## src/rtl/uartprobe_gpx.sv

```systemverilog
// Byte-command UART debug probe: GPO write/set/clear/toggle, GPI read/dump,
// sticky GPI edge capture, driven over valid/ready RX and TX byte streams.
module uartprobe_gpx #(
    parameter int                        GPIO_BYTES = 4,
    parameter logic [8*GPIO_BYTES-1:0]   GPO_RESET  = '0,
    parameter logic [7:0]                ERR_BYTE   = 8'hEE
) (
    input  logic                         clk,
    input  logic                         m_areset,
    input  logic                         rx_valid,
    input  logic [7:0]                   rx_data,
    output logic                         rx_ready,
    output logic                         tx_valid,
    output logic [7:0]                   tx_data,
    input  logic                         tx_ready,
    output logic [8*GPIO_BYTES-1:0]      gpo,
    input  logic [8*GPIO_BYTES-1:0]      gpi,
    output logic                         edge_pending
);

    localparam int W = 8 * GPIO_BYTES;

    typedef enum logic [2:0] {
        IDLE = 3'd0,
        ARG1 = 3'd1,
        ARG2 = 3'd2,
        RESP = 3'd3,
        DUMP = 3'd4
    } state_t;

    state_t          state_q, state_d;
    logic [7:0]      cmd_q, cmd_d;
    logic [7:0]      idx_q, idx_d;
    logic [W-1:0]    gpo_q, gpo_d;
    logic [W-1:0]    snap_q, snap_d;
    logic [4:0]      cnt_q, cnt_d;
    logic            tx_valid_q, tx_valid_d;
    logic [7:0]      tx_data_q, tx_data_d;
    logic            rx_ready_q, rx_ready_d;
    logic [W-1:0]    gs1_q, gs_q, prev_q;
    logic [1:0]      arm_cnt_q;
    logic [W-1:0]    edge_q, edge_d;
    logic            edge_pending_q;
    logic [W-1:0]    clr_s, new_edge_s;
    logic            rx_hs_s, tx_hs_s;

    // Byte idx of v; out-of-range idx yields zero.
    function automatic logic [7:0] get_byte(input logic [W-1:0] v, input logic [7:0] idx);
        logic [7:0] r;
        r = 8'h00;
        for (int k = 0; k < GPIO_BYTES; k++) begin
            r = r | ((idx == 8'(k)) ? v[8*k +: 8] : 8'h00);
        end
        return r;
    endfunction

    // Places m in lane idx; out-of-range idx yields an all-zero mask.
    function automatic logic [W-1:0] lane_mask(input logic [7:0] idx, input logic [7:0] m);
        logic [W-1:0] r;
        r = '0;
        for (int k = 0; k < GPIO_BYTES; k++) begin
            r[8*k +: 8] = (idx == 8'(k)) ? m : 8'h00;
        end
        return r;
    endfunction

    assign rx_hs_s = rx_valid & rx_ready_q;
    assign tx_hs_s = tx_valid_q & tx_ready;

    // GPI synchroniser, previous-sample register and edge arming counter.
    always_ff @(posedge clk or posedge m_areset) begin
        if (m_areset) begin
            gs1_q     <= '0;
            gs_q      <= '0;
            prev_q    <= '0;
            arm_cnt_q <= 2'd0;
        end else begin
            gs1_q     <= gpi;
            gs_q      <= gs1_q;
            prev_q    <= gs_q;
            arm_cnt_q <= (arm_cnt_q == 2'd3) ? 2'd3 : arm_cnt_q + 2'd1;
        end
    end

    // Edges are ignored until prev holds a genuinely synchronised sample.
    always_comb begin
        new_edge_s = (arm_cnt_q == 2'd3) ? (gs_q ^ prev_q) : '0;
        edge_d     = (edge_q & ~clr_s) | new_edge_s;
    end

    // Command FSM next-state and datapath.
    always_comb begin
        state_d    = state_q;
        cmd_d      = cmd_q;
        idx_d      = idx_q;
        gpo_d      = gpo_q;
        snap_d     = snap_q;
        cnt_d      = cnt_q;
        tx_valid_d = tx_valid_q;
        tx_data_d  = tx_data_q;
        clr_s      = '0;
        case (state_q)
            IDLE: begin
                if (rx_hs_s) begin
                    cmd_d = rx_data;
                    case (rx_data)
                        8'h01, 8'h02, 8'h03, 8'h04, 8'h05, 8'h06, 8'h07, 8'h09: begin
                            state_d = ARG1;
                        end
                        8'h08: begin
                            state_d    = DUMP;
                            snap_d     = gs_q;
                            cnt_d      = 5'd0;
                            tx_valid_d = 1'b1;
                            tx_data_d  = get_byte(gs_q, 8'h00);
                        end
                        8'h0A: begin
                            state_d    = RESP;
                            tx_valid_d = 1'b1;
                            tx_data_d  = 8'(GPIO_BYTES);
                        end
                        default: begin
                            state_d    = RESP;
                            tx_valid_d = 1'b1;
                            tx_data_d  = ERR_BYTE;
                        end
                    endcase
                end else begin
                    state_d = IDLE;
                end
            end
            ARG1: begin
                if (rx_hs_s) begin
                    idx_d = rx_data;
                    case (cmd_q)
                        8'h01: begin
                            state_d    = RESP;
                            tx_valid_d = 1'b1;
                            tx_data_d  = rx_data;
                        end
                        8'h02: begin
                            state_d    = RESP;
                            tx_valid_d = 1'b1;
                            tx_data_d  = get_byte(gs_q, rx_data);
                        end
                        8'h03: begin
                            state_d    = RESP;
                            tx_valid_d = 1'b1;
                            tx_data_d  = get_byte(gpo_q, rx_data);
                        end
                        8'h09: begin
                            state_d    = RESP;
                            tx_valid_d = 1'b1;
                            tx_data_d  = get_byte(edge_q, rx_data);
                            clr_s      = lane_mask(rx_data, 8'hFF);
                        end
                        default: begin
                            state_d = ARG2;
                        end
                    endcase
                end else begin
                    state_d = ARG1;
                end
            end
            ARG2: begin
                if (rx_hs_s) begin
                    state_d = IDLE;
                    case (cmd_q)
                        8'h04:   gpo_d = (gpo_q & ~lane_mask(idx_q, 8'hFF)) | lane_mask(idx_q, rx_data);
                        8'h05:   gpo_d = gpo_q | lane_mask(idx_q, rx_data);
                        8'h06:   gpo_d = gpo_q & ~lane_mask(idx_q, rx_data);
                        8'h07:   gpo_d = gpo_q ^ lane_mask(idx_q, rx_data);
                        default: gpo_d = gpo_q;
                    endcase
                end else begin
                    state_d = ARG2;
                end
            end
            RESP: begin
                if (tx_hs_s) begin
                    state_d    = IDLE;
                    tx_valid_d = 1'b0;
                end else begin
                    state_d = RESP;
                end
            end
            DUMP: begin
                if (tx_hs_s) begin
                    if (cnt_q == 5'(GPIO_BYTES - 1)) begin
                        state_d    = IDLE;
                        tx_valid_d = 1'b0;
                    end else begin
                        cnt_d     = cnt_q + 5'd1;
                        tx_data_d = get_byte(snap_q, 8'(cnt_q + 5'd1));
                    end
                end else begin
                    state_d = DUMP;
                end
            end
            default: begin
                state_d    = IDLE;
                tx_valid_d = 1'b0;
            end
        endcase
        rx_ready_d = (state_d == IDLE) || (state_d == ARG1) || (state_d == ARG2);
    end

    // Registered FSM state, datapath and outputs.
    always_ff @(posedge clk or posedge m_areset) begin
        if (m_areset) begin
            state_q        <= IDLE;
            cmd_q          <= 8'h00;
            idx_q          <= 8'h00;
            gpo_q          <= GPO_RESET;
            snap_q         <= '0;
            cnt_q          <= 5'd0;
            tx_valid_q     <= 1'b0;
            tx_data_q      <= 8'h00;
            rx_ready_q     <= 1'b0;
            edge_q         <= '0;
            edge_pending_q <= 1'b0;
        end else begin
            state_q        <= state_d;
            cmd_q          <= cmd_d;
            idx_q          <= idx_d;
            gpo_q          <= gpo_d;
            snap_q         <= snap_d;
            cnt_q          <= cnt_d;
            tx_valid_q     <= tx_valid_d;
            tx_data_q      <= tx_data_d;
            rx_ready_q     <= rx_ready_d;
            edge_q         <= edge_d;
            edge_pending_q <= |edge_d;
        end
    end

    assign rx_ready     = rx_ready_q;
    assign tx_valid     = tx_valid_q;
    assign tx_data      = tx_data_q;
    assign gpo          = gpo_q;
    assign edge_pending = edge_pending_q;

endmodule

```

## config.mk

```make
export PLATFORM = asap7
export DESIGN_NAME = uartprobe_gpx
export DESIGN_NICKNAME = d
export VERILOG_FILES = /design/src/rtl/uartprobe_gpx.sv
export SDC_FILE = /design/constraint.sdc
export NUM_CORES = 1
export LEC_CHECK = 0
export ABC_AREA = 1
export BUFFER_PORTS_ARGS = -buffer_cell BUFx3_ASAP7_75t_R
export CORE_MARGIN = 1.5
export CORE_UTILIZATION = 56
export CORNER = TC
export DETAILED_ROUTE_END_ITERATION = 7
export PLACE_DENSITY = 0.79
export RECOVER_POWER = 25
export SYNTH_ARGS = -nofsm -noshare
export SYNTH_HDL_FRONTEND = slang
export SYNTH_SLANG_ARGS = --single-unit
```

## constraint.sdc

```tcl
# times in ps, capacitances in fF
create_clock -name clk -period 1320 [get_ports clk]
set_input_delay 132 -clock clk [delete_from_list [all_inputs] [get_ports clk]]
set_output_delay 132 -clock clk [all_outputs]
set_load 5 [all_outputs]
```

After elaboration in Yosys (flattened, before gate mapping):

Index checks and enable logic that the tools add are counted.
W data, S select, Z words.

* register bits after elaboration: 229
* bits of input ports: 44
* output and inout port bits: 43
* logic and storage cells: 169

* add/sub/neg operators: 3
* equality and inequality tests: 42
* muxes and demuxes: 63
* bitwise logic cells: 26
* reductions and logical operators: 20

Operators by type and width (number)
* $mux W8: 32
* $mux W32: 4
* $pmux W32 S4: 1
* $and A32 B32 Y32: 3
* $not A32 Y32: 3
* $or A32 B32 Y32: 3
* $or A8 B8 Y8: 12
* $eq A8 B3 Y1 const B: 8
* $xor A32 B32 Y32: 2
* $eq A8 B2 Y1 const B: 6
* $pmux W8 S3: 2
* $eq A8 B4 Y1 const B: 4
* $pmux W8 S4: 1
* $reduce_or A32 Y1: 1
* $eq A8 B1 Y1 const B: 3
* $logic_not A8 Y1: 3
* $mux W5: 4
* $ne A2 B2 Y1 const B: 8
* $pmux W3 S5: 1
* $eq A6 B2 Y1 const B: 2
* $mux W3: 4
* $pmux W5 S2: 1
* $eq A3 B2 Y1 const B: 3
* $mux W1: 8
* other kinds (27): 35

Logic depth before layout (Yosys ltp):

Gate-level depths: netlist of run 1.

* depth in word-level cells: 9
* depth in mapped cells: 13
* depth with buffers taken out: 12

Worst setup path after synthesis of run 1:

No wires, ideal clock.

* path kind: input port to flip-flop
* start: in rx_data[7]
* end: reg edge_pending_q (netlist: edge_pending)
* library setup time: 20.9 ps
* arrival time: 353.3 ps
* data required time: 1299.1 ps
* setup slack: 945.8 ps
* stages on the path: 10
* path buffers: 0
* cell sequence: NOR2x1 -> NAND2x1 -> NOR3x1 -> NAND2x2 -> AOI21x1 -> NAND2x1 -> NOR2x1 -> NAND2x1 -> NOR2x1 -> NAND2x2

* longest elaborated chain between the ends: 9
* elaborated cells on any way between the ends: 15
* classes of those cells: 3 x eq/ne; 7 x mux; 3 x bitwise; 2 x reduce/logical

RTL lines
* start: declaration: RTL line 11 `input logic [7:0] rx_data,`
* $eq A8 B1 Y1 (tied with other cells): RTL line 62 `r[8*k +: 8] = (idx == 8'(k)) ? m : 8'h00;`
* $mux W8: RTL line 62
* $mux W32 *: RTL line 135 `case (cmd_q)`
* $mux W32 *: RTL line 133 `if (rx_hs_s) begin`
* $mux W32 *: RTL line 102 `case (state_q)`
* $not A32 Y32 *: RTL line 88 `edge_d = (edge_q & ~clr_s) | new_edge_s;`
* $and A32 B32 Y32 *: RTL line 88
* $or A32 B32 Y32 *: RTL line 88
* $reduce_or A32 Y1 *: RTL line 233 `edge_pending_q <= |edge_d;`
* end signal: assignment: RTL line 233
* end: declaration: RTL line 43 `logic edge_pending_q;`

Every way passes the cells marked *; elsewhere a longest branch is shown, timed or not.
A chain may end at the register's enable or synchronous reset.

Final worst setup path of run 1:

* start: reg state_q[1]
* end: reg edge_pending_q (netlist: edge_pending)

* longest elaborated chain between the ends: 6

RTL lines
* start: declaration: RTL line 31 `state_t state_q, state_d;`
* start signal: assignment: RTL line 223 `state_q <= state_d;`
* $eq A3 B1 Y1: RTL line 102
* $mux W32: RTL line 102
* $not A32 Y32: RTL line 88
* $and A32 B32 Y32: RTL line 88
* $or A32 B32 Y32: RTL line 88
* $reduce_or A32 Y1: RTL line 233

No other way between the ends.

==> impl_metrics.env, run 1 <==
export IMPL_n_antenna_cell=0
export IMPL_die_h_um=20.5
export IMPL_insertion_delay_ps=100
export IMPL_crit_top_cell="NAND2x2"
export IMPL_ys_seq_elements=221
export IMPL_fin_nets=1572
export IMPL_dr_pass1_iters=4
export IMPL_max_stage_delay_ps=82
export IMPL_cts_root_buf="BUFx4"
export IMPL_cts_buffers=27
export IMPL_post_cts_resize_count=0
export IMPL_busiest_layer="M2"
export IMPL_cts_max_level=1
export IMPL_gp_congestion=0.615
export IMPL_vdd_drop_max_mv=0.840
export IMPL_status="finished, final reports clean"
export IMPL_drive_gt1_share_pct=17.6
export IMPL_dieArea_um2=422
export IMPL_totalWireLength_um=3490
export IMPL_ant_nets=0
export IMPL_slowest_stage="DFFASRHQNx1"
export IMPL_power_frac_seq_pct=37.9
export IMPL_finalCriticalPeriod_ps=450
export IMPL_hold_start="gpi[19]"
export IMPL_synthToLayoutAreaGrowth_pct=13.9
export IMPL_final_max_slew_viol_count=0
export IMPL_grt_use_m3_pct=21.2
export IMPL_gr_total_overflow=0
export IMPL_via_per_inst=6.88
export IMPL_worstMarginPinSlew_ps=306
export IMPL_ys_seq_area_share_pct=48.6
export IMPL_fin_crit_sh_pct=34.1
export IMPL_die_w_um=20.5
export IMPL_fin_area_um2=196
export IMPL_maxSlewHeadroom_pct=4.27
export IMPL_yosys_warnings=1
export IMPL_worst_endpoint_arrival_ps=530
export IMPL_numPortBuffers=86
export IMPL_reg2reg_from="state_q[1]"
export IMPL_end_kind="register"
export IMPL_cp_cell_sequence="NAND2x2 -> NOR2x2 -> NAND2x2 -> NOR2x2 -> NAND2x2 -> AOI21x1 -> NAND2x1 -> NOR2x1 -> NAND2x1 -> NOR2x1 -> NAND2x2"
export IMPL_crit_family="simple AND/OR/NAND/NOR gates"
export IMPL_use_m2_pct=22.8
export IMPL_start_kind="register"
export IMPL_worst_slack_ps=870
export IMPL_clockBufferDepth=3
export IMPL_path_buf_inv=0
export IMPL_grtUsagem4_pct=2.05
export IMPL_grt_pass1_vias=10500
export IMPL_post_drt_wl_per_cell_um=2.08
export IMPL_drc=0
export IMPL_p_comb_share_pct=29.0
export IMPL_place_hpwl_um=2590
export IMPL_final_hold_violation_count=0
export IMPL_syn_inst=1242
export IMPL_setup_viol=0
export IMPL_synth_area_um2=172
export IMPL_worstSetupStartpoint="state_q[1]"
export IMPL_fp_row_count=64
export IMPL_fmax_mhz=2220
export IMPL_post_cts_setup_buffers=0
export IMPL_pre_cts_slack_ps=814
export IMPL_internal_power_w=0.000333
export IMPL_cts_tree="built"
export IMPL_leakage_nw=145
export IMPL_cellPowerDensity_nw_per_um2=2630
export IMPL_cp_data_required_time_ps=1401
export IMPL_path_max_fanout=15
export IMPL_rsz0062_at_grt="no"
export IMPL_grtUsageTotal_pct=9.88
export IMPL_grt_max_degree=123
export IMPL_ios=87
export IMPL_maxCapViolCount=0
export IMPL_skew_ps=7.41
export IMPL_vias=11500
export IMPL_synth_area_per_cell_um2=0.139
export IMPL_path_class="reg2reg"
export IMPL_grt_first_pass_wirelength_um=5480
export IMPL_placed_area_um2=190
export IMPL_start_util_pct=57.0
export IMPL_min_path_type="in2reg"
export IMPL_yosysUniqueCellTypes=30
export IMPL_clk_pin_slew_ps=15
export IMPL_final_cell_mix="DFFASRHQNx1, TIEHIx1, INVx1"
export IMPL_clock_power_share_pct=33.0
export IMPL_hold_buffers=0
export IMPL_clkSinkCount=221
export IMPL_p_sw_w=0.000183
export IMPL_core_um2=302
export IMPL_drt_initial_drc_count=341
export IMPL_switching_share_pct=35.4
export IMPL_setup_tns_final_ps=0
==> power groups by stage <==
stage | sequential [W] | combinational (W) | clock (W)
after floorplan | 0.000199 | 0.000130 | 0
after global placement | 0.000199 | 0.000148 | 0
after detailed placement | 0.000199 | 0.000150 | 0
after CTS | 0.000195 | 0.000150 | 0.000172
after global routing | 0.000196 | 0.000157 | 0.000179
final | 0.000196 | 0.000150 | 0.000170
==> kinds of logic (layout without fill, tap and decap cells) <==
group                  count (synthesis)  count (layout)  share of synthesized area [%]
AOI/OAI and AO/OA                    376             376                           23.7
buffers and inverters                278             363                           8.19
other                                  1             221                         0.0254
and+or+nand+nor                      366             366                           19.5
DFF                                  221             221                           48.6
==> layout make-up <==
type	count	area, µm²
tie	221	9.67
inverter	222	9.84
clock inverter	4	0.292
fill	1599	106
sequential	221	83.8
clock buffer	44	6.95
multi-input combinational	742	74.5
tap	128	3.73
timing repair buffer	93	7.71
==> synthesized netlist by cell type <==
cell type    count  area [µm²]
NAND2x1        121        10.6
BUFx3            3       0.262
NOR2x1         118        10.3
OAI21x1        111        12.9
AND4x1           2       0.204
NAND2x2         10        1.46
DFFASRHQNx1    221        83.8
NOR3x1           6       0.962
AND3x1          24        2.10
INVx2            3       0.175
AO21x1          83        7.26
OA21x2          70        7.14
INVx1          217        9.49
BUFx4f           1       0.117
TIEHIx1          1      0.0437
OR5x1            2       0.233
AOI22x1          6       0.875
OR4x1           17        1.74
AO22x1          14        1.84
OA211x2          1       0.117
BUFx5            1       0.117
AOI21x1         91        10.6
INVx3            1      0.0729
INVx5            1       0.102
BUFx6f           1       0.146
BUFx2           50        3.65
NAND3x1          1       0.160
AND2x2          41        3.59
NOR2x2           4       0.583
OR3x1           20        1.75
==> flip-flops by register name, indices dropped and copies added (netlist names), 2 cells and up <==
name / flops
state_q: 3
gs_q: 32
gs1_q: 32
snap_q: 24
cmd_q: 8
tx_data: 8
idx_q: 8
gpo: 32
cnt_q: 5
edge_q: 32
prev_q: 32
arm_cnt_q: 2
==> metal layers <==
metal / share of wire, % / vias up / wire length (µm)
M7: 0 / - / 0
M6: 0 / 0 / 0
M5: 2.8 / 0 / 97
M4: 12 / 102 / 410
M3: 52 / 724 / 1820
M2: 33 / 6384 / 1170
M1: - / 4307 / -
==> path summary, 6_finish.rpt <==
kind	endpoint	slack, ps	depth (start not counted)
worst min-delay path	gs1_q[19]	33	1
min in group asynchronous	gs1_q[17]	105	2
max in group asynchronous	cmd_q[0]	999	3
worst min register to register	gs_q[13]	43	1
worst max-delay path	edge_pending	870	11
worst max register to register	edge_pending	870	11
==> per-stage QoR <==
stage | utilization, % | hold slack [ps] | instances | total power [W]
6_report | 65.0 | 33.0 | 1675 | 0.000516
5_1_grt | 65.0 | 24.6 | 1675 | 0.000533
4_1_cts | 65.2 | 28.4 | 1675 | 0.000518
3_5_place_dp | 62.8 | 46.9 | 1627 | 0.000349
3_3_place_gp | 62.8 | 46.7 | 1627 | 0.000347
2_1_floorplan | - | 46.6 | 1462 | 0.000329
==> worst register-to-register path, stage delays in order, from the launching register on <==
cell and delay, ps:
DFFASRHQNx1 82, NAND2x2 35, NOR2x2 46, NAND2x2 66
NOR2x2 51, NAND2x2 43, AOI21x1 23, NAND2x1 18
NOR2x1 15, NAND2x1 19, NOR2x1 18, NAND2x2 14
No activity file was read; power rests on OpenSTA's default activity.
==> inputs of run 2 (changes only) <==
CORE_UTILIZATION = 55   (was 56)
PLACE_DENSITY = 0.81   (was 0.79)
clock period = 395 ps   (was 1320 ps; I/O delays follow)
==> impl_metrics.env, run 2 (synthesis results as in run 1) <==
export IMPL_maxCapViolCount=0
export IMPL_synthToLayoutAreaGrowth_pct=21.2
export IMPL_worst_slack_ps=35.3
export IMPL_n_antenna_cell=0
export IMPL_ios=87
export IMPL_cp_data_required_time_ps=477
export IMPL_setup_tns_final_ps=0
export IMPL_grt_max_degree=92
export IMPL_grt_first_pass_wirelength_um=5870
export IMPL_holdWs_ps=5.80
export IMPL_drt_initial_drc_count=319
export IMPL_busiest_layer="M2"
export IMPL_dr_pass1_iters=4
export IMPL_skew_ps=8.72
export IMPL_end_kind="register"
export IMPL_clk_pin_slew_ps=16
export IMPL_violations="slew limit"
export IMPL_power_w=0.00170
export IMPL_status="complete, but fails checks"
export IMPL_pre_cts_slack_ps=35.8
export IMPL_cts_max_level=1
export IMPL_path_class="reg2reg"
export IMPL_drive_gt1_share_pct=26.0
export IMPL_fin_nets=1749
export IMPL_path_max_fanout=9
export IMPL_ant_nets=0
export IMPL_gp_congestion=0.606
export IMPL_setup_viol=0
export IMPL_via_per_inst=6.81
export IMPL_die_w_um=20.7
export IMPL_grt_use_m3_pct=22.9
export IMPL_fin_crit_sh_pct=91.1
export IMPL_vdd_drop_max_mv=3.59
export IMPL_fmax_mhz=2780
export IMPL_cts_tree="built"
export IMPL_insertion_delay_ps=102
export IMPL_clockBufferDepth=3
export IMPL_final_max_slew_viol_count=92
export IMPL_min_path_type="in2reg"
export IMPL_wl_m3_um=1970
export IMPL_fp_row_count=65
export IMPL_num_fill_cells=1595
export IMPL_start_util_pct=55.6
export IMPL_wl_m4_um=442
export IMPL_grt_pass1_vias=11500
export IMPL_final_cell_mix="DFFASRHQNx1, TIEHIx1, INVx1"
export IMPL_grtUsagem4_pct=2.03
export IMPL_rsz0062_at_grt="no"
export IMPL_start_kind="register"
export IMPL_final_hold_violation_count=0
export IMPL_wl_m2_um=1240
export IMPL_place_hpwl_um=2670
export IMPL_worst_endpoint_arrival_ps=442
export IMPL_core_um2=310
export IMPL_maxSlewHeadroom_pct=-45.9
export IMPL_hold_buffers=150
export IMPL_totalWireLength_um=3770
export IMPL_worstMarginPinSlew_ps=467
export IMPL_post_cts_resize_count=0
export IMPL_die_h_um=20.7
export IMPL_use_m2_pct=23.6
export IMPL_numPortBuffers=86
export IMPL_cellPowerDensity_nw_per_um2=8140
export IMPL_finalCriticalPeriod_ps=360
export IMPL_post_cts_setup_buffers=0
export IMPL_dieArea_um2=429
export IMPL_drc=0
export IMPL_gr_total_overflow=0
export IMPL_grtUsageTotal_pct=10.4
export IMPL_clkSinkCount=221
export IMPL_cts_buffers=26
export IMPL_vias=12600
export IMPL_cts_root_buf="BUFx4"
export IMPL_post_drt_wl_per_cell_um=2.03
export IMPL_leakage_nw=157
## run 2: power breakdown
part | switching, W | internal (W)
Combinational | 0.000343 | 0.000196
Clock | 0.000229 | 0.000278
Sequential | 0.0000460 | 0.000608
## run 2: through the flow
step / cells / utilization [%] / cell area (µm²)
after floorplan: 1462 / - / 182
after global placement: 1644 / 61.8 / 191
after detailed placement: 1644 / 61.8 / 191
after CTS: 1840 / 67.4 / 209
after global routing: 1853 / 67.4 / 209
final: 1853 / 67.4 / 209
## run 2: critical path, stage by stage (launching register included)
cell         delay, ps
DFFASRHQNx1         81
NAND2x2             26
NOR2x1              21
NAND2x2             29
INVx5               24
NOR2x2              16
BUFx3               29
AOI21x1             13
OAI21x1             49
NOR2x1              30
AOI21x1             15
## run 2: cell type report
cell class / instances / area, µm² / share of cell area, %
flip-flops and latches: 221 / 83.8 / 40.1
clock buffers: 45 / 6.05 / 2.90
clock inverters: 1 / 0.350 / 0.167
repair buffers: 271 / 21.0 / 10.0
tie cells: 221 / 9.67 / 4.63
multi-input cells: 742 / 74.5 / 35.6
inverters: 222 / 9.84 / 4.71
well taps: 130 / 3.79 / 1.81
## run 2: routing by layer
layer	vias up	share of wire [%]
M7	-	0
M2	7000	33
M6	0	0
M3	855	52
M4	96	12
M1	4660	-
M5	0	2.9
## run 2: final timing paths
path | slack [ps] | from | cells past startpoint | end
max | 35 | cmd_q[1] | 10 | tx_data[4]
max reg2reg | 35 | cmd_q[1] | 10 | tx_data[4]
max in group asynchronous | 58 | m_areset | 7 | cmd_q[6]
min in group asynchronous | 62 | m_areset | 6 | gs_q[31]
min reg2reg | 40 | gs1_q[9] | 1 | gs_q[9]
min | 6 | rx_data[2] | 5 | idx_q[2]
